$ cat config.mk
export PLATFORM = ihp-sg13g2
export DESIGN_NAME = simon_stream_ctrl
export DESIGN_NICKNAME = d
export VERILOG_FILES = /design/src/rtl/simon_stream_ctrl.sv
export SDC_FILE = /design/constraint.sdc
export NUM_CORES = 1
export LEC_CHECK = 0
export CORE_MARGIN = 20
export CORE_UTILIZATION = 42
export DETAILED_ROUTE_END_ITERATION = 6
export DONT_BUFFER_PORTS = 1
export HOLD_SLACK_MARGIN = 0.12
export PLACE_DENSITY = 0.67
export SYNTH_ARGS = -nofsm -noshare
export SYNTH_HDL_FRONTEND = slang
export SYNTH_SLANG_ARGS = --single-unit
$ cat constraint.sdc
create_clock -name clk_100MHz -period 4.8 [get_ports clk_100MHz]
set_input_delay 0.48 -clock clk_100MHz [delete_from_list [all_inputs] [get_ports clk_100MHz]]
set_output_delay 0.48 -clock clk_100MHz [all_outputs]
set_load 0.02 [all_outputs]
$ cat src/rtl/simon_stream_ctrl.sv
// Byte-serial command/data controller between UART FIFOs and an iterative SIMON engine.
// Handles key load, block encrypt/decrypt, result streaming, timeouts and error replies.
module simon_stream_ctrl #(
  parameter int BLOCK_BYTES    = 8,
  parameter int KEY_BYTES      = 12,
  parameter int TIMEOUT_CYCLES = 10_000_000
) (
  input  logic                     clk_100MHz,
  input  logic                     reset,
  input  logic [7:0]               rx_data,
  input  logic                     rx_empty,
  output logic                     rd_uart,
  input  logic                     tx_full,
  output logic                     wr_uart,
  output logic [7:0]               tx_data,
  output logic                     cph_start,
  output logic                     cph_mode,
  output logic [8*KEY_BYTES-1:0]   cph_key,
  output logic [8*BLOCK_BYTES-1:0] cph_text,
  input  logic                     cph_done,
  input  logic [8*BLOCK_BYTES-1:0] cph_result,
  output logic                     key_valid,
  output logic                     busy,
  output logic [7:0]               err_count
);

  localparam int MAX_BYTES = (KEY_BYTES > BLOCK_BYTES) ? KEY_BYTES : BLOCK_BYTES;
  localparam int SH_W      = 8 * MAX_BYTES;
  localparam int KEY_W     = 8 * KEY_BYTES;
  localparam int BLK_W     = 8 * BLOCK_BYTES;
  localparam int CNT_W     = $clog2(MAX_BYTES + 1);
  localparam int TO_W      = $clog2(TIMEOUT_CYCLES + 1);

  localparam logic [7:0] CMD_K     = 8'h4B;
  localparam logic [7:0] CMD_E     = 8'h45;
  localparam logic [7:0] CMD_D     = 8'h44;
  localparam logic [7:0] RPL_ACK   = 8'h06;
  localparam logic [7:0] RPL_NOKEY = 8'h21;
  localparam logic [7:0] RPL_UNK   = 8'h3F;
  localparam logic [7:0] RPL_TMO   = 8'h15;

  typedef enum logic [2:0] {
    S_IDLE, S_DISPATCH, S_LOAD_KEY, S_LOAD_TEXT, S_START, S_WAIT, S_SEND, S_REPLY
  } state_t;

  state_t            state_reg, state_next;
  logic [7:0]        cmd_reg, cmd_next;
  logic [CNT_W-1:0]  cnt_reg, cnt_next;
  logic [TO_W-1:0]   to_reg, to_next;
  logic [SH_W-1:0]   shift_reg, shift_next;
  logic [KEY_W-1:0]  key_reg, key_next;
  logic              kv_reg, kv_next;
  logic [BLK_W-1:0]  text_reg, text_next;
  logic              mode_reg, mode_next;
  logic [BLK_W-1:0]  txsh_reg, txsh_next;
  logic [7:0]        reply_reg, reply_next;
  logic [7:0]        err_reg, err_next;
  logic              err_inc;
  logic              last_byte;
  logic [SH_W-1:0]   shifted;

  assign shifted   = {shift_reg[SH_W-9:0], rx_data};
  assign cph_key   = key_reg;
  assign cph_text  = text_reg;
  assign cph_mode  = mode_reg;
  assign key_valid = kv_reg;
  assign err_count = err_reg;
  assign busy      = (state_reg != S_IDLE);

  always_ff @(posedge clk_100MHz) begin
    if (reset) begin
      state_reg <= S_IDLE;
      cmd_reg   <= '0;
      cnt_reg   <= '0;
      to_reg    <= '0;
      shift_reg <= '0;
      key_reg   <= '0;
      kv_reg    <= 1'b0;
      text_reg  <= '0;
      mode_reg  <= 1'b0;
      txsh_reg  <= '0;
      reply_reg <= '0;
      err_reg   <= '0;
    end else begin
      state_reg <= state_next;
      cmd_reg   <= cmd_next;
      cnt_reg   <= cnt_next;
      to_reg    <= to_next;
      shift_reg <= shift_next;
      key_reg   <= key_next;
      kv_reg    <= kv_next;
      text_reg  <= text_next;
      mode_reg  <= mode_next;
      txsh_reg  <= txsh_next;
      reply_reg <= reply_next;
      err_reg   <= err_next;
    end
  end

  always_comb begin
    state_next = state_reg;
    cmd_next   = cmd_reg;
    cnt_next   = cnt_reg;
    to_next    = to_reg;
    shift_next = shift_reg;
    key_next   = key_reg;
    kv_next    = kv_reg;
    text_next  = text_reg;
    mode_next  = mode_reg;
    txsh_next  = txsh_reg;
    reply_next = reply_reg;
    err_inc    = 1'b0;
    rd_uart    = 1'b0;
    wr_uart    = 1'b0;
    tx_data    = 8'h00;
    cph_start  = 1'b0;
    last_byte  = (state_reg == S_LOAD_KEY) ? (cnt_reg == CNT_W'(KEY_BYTES - 1))
                                           : (cnt_reg == CNT_W'(BLOCK_BYTES - 1));
    case (state_reg)
      S_IDLE: begin
        if (!rx_empty) begin
          rd_uart    = 1'b1;
          cmd_next   = rx_data;
          state_next = S_DISPATCH;
        end
      end
      S_DISPATCH: begin
        cnt_next = '0;
        to_next  = '0;
        if (cmd_reg == CMD_K) begin
          state_next = S_LOAD_KEY;
        end else if (cmd_reg == CMD_E || cmd_reg == CMD_D) begin
          if (kv_reg) begin
            mode_next  = (cmd_reg == CMD_D);
            state_next = S_LOAD_TEXT;
          end else begin
            reply_next = RPL_NOKEY;
            err_inc    = 1'b1;
            state_next = S_REPLY;
          end
        end else begin
          reply_next = RPL_UNK;
          err_inc    = 1'b1;
          state_next = S_REPLY;
        end
      end
      S_LOAD_KEY, S_LOAD_TEXT: begin
        // Timeout wins over a byte arriving the same cycle; that byte stays queued.
        if (to_reg == TO_W'(TIMEOUT_CYCLES)) begin
          shift_next = '0;
          reply_next = RPL_TMO;
          err_inc    = 1'b1;
          state_next = S_REPLY;
        end else if (!rx_empty) begin
          rd_uart    = 1'b1;
          shift_next = shifted;
          cnt_next   = cnt_reg + CNT_W'(1);
          to_next    = '0;
          if (last_byte) begin
            if (state_reg == S_LOAD_KEY) begin
              key_next   = shifted[KEY_W-1:0];
              kv_next    = 1'b1;
              reply_next = RPL_ACK;
              state_next = S_REPLY;
            end else begin
              text_next  = shifted[BLK_W-1:0];
              state_next = S_START;
            end
          end
        end else begin
          to_next = to_reg + TO_W'(1);
        end
      end
      S_START: begin
        cph_start  = 1'b1;
        state_next = S_WAIT;
      end
      S_WAIT: begin
        if (cph_done) begin
          txsh_next  = cph_result;
          cnt_next   = '0;
          state_next = S_SEND;
        end
      end
      S_SEND: begin
        tx_data = txsh_reg[BLK_W-1 -: 8];
        if (!tx_full) begin
          wr_uart   = 1'b1;
          txsh_next = txsh_reg << 8;
          cnt_next  = cnt_reg + CNT_W'(1);
          if (cnt_reg == CNT_W'(BLOCK_BYTES - 1)) state_next = S_IDLE;
        end
      end
      S_REPLY: begin
        tx_data = reply_reg;
        if (!tx_full) begin
          wr_uart    = 1'b1;
          state_next = S_IDLE;
        end
      end
      default: state_next = S_IDLE;
    endcase
    err_next = (err_inc && err_reg != 8'hFF) ? err_reg + 8'd1 : err_reg;
  end

endmodule

==> results of run 1 <==
[metrics by stage]
| stage | utilization | setup WS, ns | hold WS (ns) | power, mW | std cells |
|---|---|---|---|---|---|
| 3_3_place_gp | 0.4580 | 2.469 | 0.2857 | 4.907 | 2144 |
| 5_1_grt | 0.4918 | 2.094 | 0.2005 | 7.573 | 2202 |
| 4_1_cts | 0.4918 | 2.370 | 0.2117 | 7.383 | 2202 |
| 3_5_place_dp | 0.4580 | 2.379 | 0.2890 | 4.918 | 2144 |
| 2_1_floorplan | - | 3.020 | 0.2731 | 4.798 | 2162 |
| 6_report | 0.4918 | 2.410 | 0.2290 | 7.359 | 2202 |
[worst max-delay path, cell delays in order (launching register included)]
cell	delay, ns
dfrbpq_1	0.21
or4_1	0.24
nor4_1	0.23
nand3_1	0.25
buf_1	0.18
nand3_1	0.19
buf_1	0.22
buf_1	0.19
buf_1	0.18
buf_1	0.17
nand2_1	0.09
a21oi_1	0.08
[cell usage in the layout, fill, tap and decap left out, drive strengths merged]
master | Yosys | routed
nor4 | 9 | 9
and3 | 7 | 7
a21oi | 317 | 317
mux2 | 2 | 2
dfrbpq | 367 | 367
nand3b | 4 | 4
a221oi | 3 | 3
tiehi | 1 | 367
inv | 14 | 15
nand2b | 16 | 16
or2 | 4 | 4
buf | 149 | 188
nor3 | 8 | 8
and2 | 13 | 13
a22oi | 90 | 90
xnor2 | 9 | 9
nor2 | 187 | 187
nor2b | 8 | 8
xor2 | 12 | 12
nand3 | 34 | 34
a21o | 10 | 10
and4 | 6 | 6
nand4 | 13 | 13
nand2 | 491 | 491
or3 | 3 | 3
or4 | 4 | 4
o21ai | 15 | 15
[metal layers]
metal	up-vias	global-route usage	part of all wire
Metal2	5892	0.2195	0.53
Metal4	2	0.0004962	0.023
Metal3	240	0.1381	0.45
Metal1	6762	-	-
Metal5	-	0	0.000016
[cell type report]
class,count,share of cell area
Tie cell,367,0.07643
Sequential cell,367,0.5159
Clock inverter,1,0.0001562
Inverter,14,0.002187
Timing Repair Buffer,131,0.02728
Clock buffer,57,0.06857
Multi-Input combinational cell,1265,0.3095
[power by group]
part / switching (mW) / internal (mW) / total [mW]
clock network: 0.883 / 1.58 / 2.47
registers: 0.0547 / 4.27 / 4.33
logic: 0.401 / 0.163 / 0.564
total: 1.34 / 6.02 / 7.36
[cells in the mapped netlist]
cell type | count | area, µm²
nor4_2 | 1 | 21.77
nor3_1 | 8 | 72.58
buf_16 | 1 | 45.36
a221oi_1 | 3 | 43.55
dfrbpq_1 | 367 | 17980
or3_1 | 3 | 38.10
nand3_1 | 34 | 308.4
nand2_1 | 491 | 3563
nor2_2 | 10 | 108.9
xor2_1 | 12 | 174.2
a21o_1 | 10 | 127.0
mux2_1 | 2 | 36.29
nor4_1 | 8 | 87.09
tiehi | 1 | 7.258
buf_8 | 4 | 94.35
xnor2_1 | 9 | 130.6
nor2b_1 | 8 | 72.58
buf_2 | 39 | 353.8
nor2_1 | 177 | 1285
and4_1 | 6 | 87.09
nand2b_1 | 16 | 145.2
a22oi_1 | 90 | 976.4
nand3b_1 | 4 | 50.80
and3_1 | 7 | 88.91
nand4_1 | 13 | 141.5
a21oi_1 | 317 | 2876
or4_1 | 4 | 58.06
buf_1 | 92 | 667.7
and2_1 | 13 | 117.9
buf_4 | 13 | 188.7
o21ai_1 | 15 | 136.1
or2_1 | 4 | 36.29
inv_1 | 14 | 76.20
[cells by family (layout without fill, tap and decap cells)]
| kind of cell | count (synthesis) | after routing | share of synthesized area |
|---|---|---|---|
| muxes | 2 | 2 | 0.001202 |
| DFF | 367 | 367 | 0.5954 |
| other | 1 | 367 | 0.0002404 |
| buffers and inverters | 163 | 203 | 0.04723 |
| AOI/OAI and AO/OA | 435 | 435 | 0.1377 |
| xor gates and xnor gates | 21 | 21 | 0.01009 |
| and+or+nand+nor | 807 | 807 | 0.2081 |
[path summary, 6_finish.rpt]
path | start | cells past startpoint | to
worst max-delay path | to_reg[4] | 11 | cph_key[47]
worst min-delay path | reset | 1 | reply_reg[4]
worst max register to register | to_reg[4] | 11 | cph_key[47]
worst min register to register | cmd_reg[5] | 2 | cmd_reg[5]
==> reports/results.txt, run 1 <==
status: finished clean
vias: 12900
antenna diode count: 0
# setup viols final: 0
Post-CTS Setup Repair Bufs: 0
WL Metal2: 33.89 mm
tap cell count: 0
clk buf depth: 3
TritonCTS Buffers: 55
max-cap viol count: 0
final hold violation count: 0
H-Tree Depth: 3
Worst EP arrival: 2.58 ns
CTS tree: done
Root Buffer: buf_8
GPL Wtd Cong: 0.5372
max-fanout violation count: 0
crit start category: flop
cell row count: 70
Seq. cell area: 0.01798 mm²
number of DRC markers in iteration 0: 674
area of the multi-input gates: 0.01079 mm²
Post-CTS Hold Buffers: 0
Routed Antenna Nets: 0
Die Y: 308.1 µm
synth unique cells: 33
Post-Place Cell Area: 0.03246 mm²
nets: 2278
clock skew: 0.008519 ns
Syn Area/Cell: 16.81 µm²
detailed-router iteration count before antenna repair: 5
synth warn: 1
LEAKAGE: 2390 nW
hpwl dp: 48.67 mm
DRC viols: 0
core area: 0.07087 mm²
Yosys reg bits: 367
vias in the first global route: 12950
GRT Total Usage: 0.08750
die area: 0.09495 mm²
clock sink total: 367
Seq/Total Area, Yosys: 0.5954
Metal3 WL post-DR: 28.63 mm
Skew-Pair Late Insertion Delay: 0.34 ns
Metal4 wire len: 1.491 mm
Worst-path clk slew: 0.03 ns
cell area after layout: 0.03485 mm²
synthesis-to-finish area growth: 15.40%
gr ovfl total: 0
cells after synthesis: 1796
Slew Viols, Final: 0
Final period util: 0.4979
post_cts resized: 0
minimum clock period: 2.390 ns
fillers: 4098
peak supply drop: 10.81 mV
Netlist Area Pre-Place: 0.03020 mm²
RSZ-0062 raised after global routing: no
per-cell routed wire length: 29.07 µm
worst slew pin tran: 0.6412 ns
share of cells above drive strength 1: 0.03088
chip width: 308.1 µm
Setup Crit Path Kind: reg -> reg
Required @ worst endpoint: 4.99 ns
Vias/cell: 5.856
initial antenna violation count: 0
port buffer count: 0
max FFs per register: 96
Setup TNS Final: 0 ns
PD cells: 211.2 mW/mm²
first-pass GRT wire length: 97.03 mm
Critical Path Sink Type: flop
Max Fclk: 418.4 MHz
Worst Path Max Fanout: 8
Slew Limit Headroom: 0.7443
aggregate routed wire length: 64.01 mm
largest net degree at the start of global routing: 347
R2R setup slack: 2.41 ns
initial core utilization: 0.4261
Hold/Removal Path Class: in -> reg
Boundary Pins: 259
No activity file was read; power rests on OpenSTA's default activity.
==> inputs of run 2 (changes only) <==
==> constraint.sdc (replaced) <==
create_clock -name clk_100MHz -period 2.22 [get_ports clk_100MHz]
set_input_delay 0.222 -clock clk_100MHz [delete_from_list [all_inputs] [get_ports clk_100MHz]]
set_output_delay 0.222 -clock clk_100MHz [all_outputs]
set_load 0.02 [all_outputs]
==> reports/results.txt, run 2 (synthesized netlist as in run 1, its figures left out) <==
reg2reg start: to_reg[4]
initial antenna violation count: 0
worst slew pin tran: 0.6333 ns
clock skew: 0.01657 ns
status: finished clean
synthesis-to-finish area growth: 20.24%
final hold violation count: 0
DRC viols: 0
GPL Wtd Cong: 0.5402
largest net degree at the start of global routing: 347
Setup Crit Path Kind: reg -> out
Max Fclk: 510.5 MHz
per-cell routed wire length: 28.78 µm
Seq pwr share: 0.585
vias: 13260
Worst Setup SP: to_reg[4]
Hold Worst Slack: 0.0003670 ns
GRT Total Usage: 0.08968
hpwl dp: 48.65 mm
sw frac: 0.1811
Hold/Removal Path Class: in -> reg
first-pass GRT wire length: 98.47 mm
aggregate routed wire length: 66.17 mm
nets: 2375
max-fanout violation count: 0
R2R Path End: to_reg[5]
RSZ-0062 raised after global routing: no
detailed-router iteration count before antenna repair: 5
H-Tree Depth: 3
CP endpoint: rd_uart
net load switching power: 2.896 mW
Worst EP arrival: 1.74 ns
initial core utilization: 0.4261
core area: 0.07087 mm²
Boundary Pins: 259
LEAKAGE: 2344 nW
peak supply drop: 10.41 mV
number of DRC markers in iteration 0: 857
share of cells above drive strength 1: 0.03654
commonest non-fill, non-tap cell in the layout: nand2_1
R2R setup slack: 0.35 ns
final cell count without fillers: 2299
Skew-Pair Late Insertion Delay: 0.34 ns
CTS tree: done
vias in the first global route: 13230
DP Cell Count: 2167
TritonCTS Buffers: 55
chip width: 308.1 µm
clk buf depth: 3
worst min-delay path startpoint: reset
PD cells: 440.4 mW/mm²
Vias/cell: 5.769
most frequent cells in the layout: nand2_1, dfrbpq_1, tiehi
Required @ worst endpoint: 2.00 ns
post-route setup slack: 0.2612 ns
Internal Pwr Total: 13.09 mW
# setup viols final: 0
Post-CTS Setup Repair Bufs: 0
antenna diode count: 0
gr ovfl total: 0
cell area after layout: 0.03631 mm²
Slew Limit Headroom: 0.7474
crit start category: flop
minimum clock period: 1.959 ns
clock network power share: 0.332
clock sink total: 367
max-cap viol count: 0
Die Y: 308.1 µm
Worst Path Max Fanout: 6
Worst-path clk slew: 0.03 ns
R2R cell count: 8
Routed Antenna Nets: 0
die area: 0.09495 mm²
max FFs per register: 96
Root Buffer: buf_8
Setup TNS Final: 0 ns
Critical Path Sink Type: primary output
Post-Place Cell Area: 0.03270 mm²
combinational fraction of design power: 0.083
tap cell count: 0
cell row count: 70
Slew Viols, Final: 0
Final period util: 0.8823
post-place setup slack: 0.3424 ns
port buffer count: 0
[run 2: changes by cell type in the layout (fill, tap and decap cells not counted), moves of 2 or more]
cell	previous run	this run
buf_1	131	139
buf_2	0	10
buf_4	0	2
buf_8	9	12
dlygate4sd3_1	0	74
[run 2: power groups by stage]
stage	Sequential, mW	Combinational [mW]	Clock (mW)
6_report	9.35	1.32	5.31
5_1_grt	9.37	1.48	5.61
4_1_cts	9.36	1.30	5.38
3_5_place_dp	9.43	1.21	0
3_3_place_gp	9.43	1.19	0
2_1_floorplan	9.37	1.01	0
[run 2: worst min path at each step]
stage	endpoint	depth (start not counted)
6_report	txsh_reg[60]	1
5_1_grt	txsh_reg[60]	1
4_1_cts	to_reg[20]	4
3_5_place_dp	txsh_reg[4]	2
3_3_place_gp	txsh_reg[4]	2
2_1_floorplan	txsh_reg[0]	2
[run 2: what timing repair did]
action / 4_1_cts / 5_1_grt
endpoints found under the hold margin: 97 / 4
setup endpoints to repair: 0 / 2
gates resized for setup: 0 / 1
hold buffers: 73 / 1
[run 2: area by class of cell]
class	instances	area (µm²)
Fill cell	3950	34560
Multi-Input combinational cell	1265	10790
Timing Repair Buffer	228	2408
Clock buffer	57	2390
Inverter	14	76.20
Clock inverter	1	5.443
Tie cell	367	2664
Sequential cell	367	17980
[run 2: metrics by stage]
step	utilization	power, mW
after floorplan	-	10.37
after global placement	0.4615	10.62
after detailed placement	0.4615	10.64
after CTS	0.5121	16.04
after global routing	0.5124	16.47
final	0.5124	15.99
[run 2: critical path, cell delays in order, from the launching register on]
cell and delay [ns]:
dfrbpq_1 0.21, or4_1 0.24, nor4_1 0.25, nand3_1 0.19, buf_1 0.14, and2_1 0.15
or2_1 0.22
[run 2: routing by layer]
metal   GRT usage  vias up  wire [µm]
Metal5          0        -         12
Metal4   0.001083        3       1497
Metal3     0.1416      246      29310
Metal2     0.2244     6051      35360
Metal1          -     6963          -
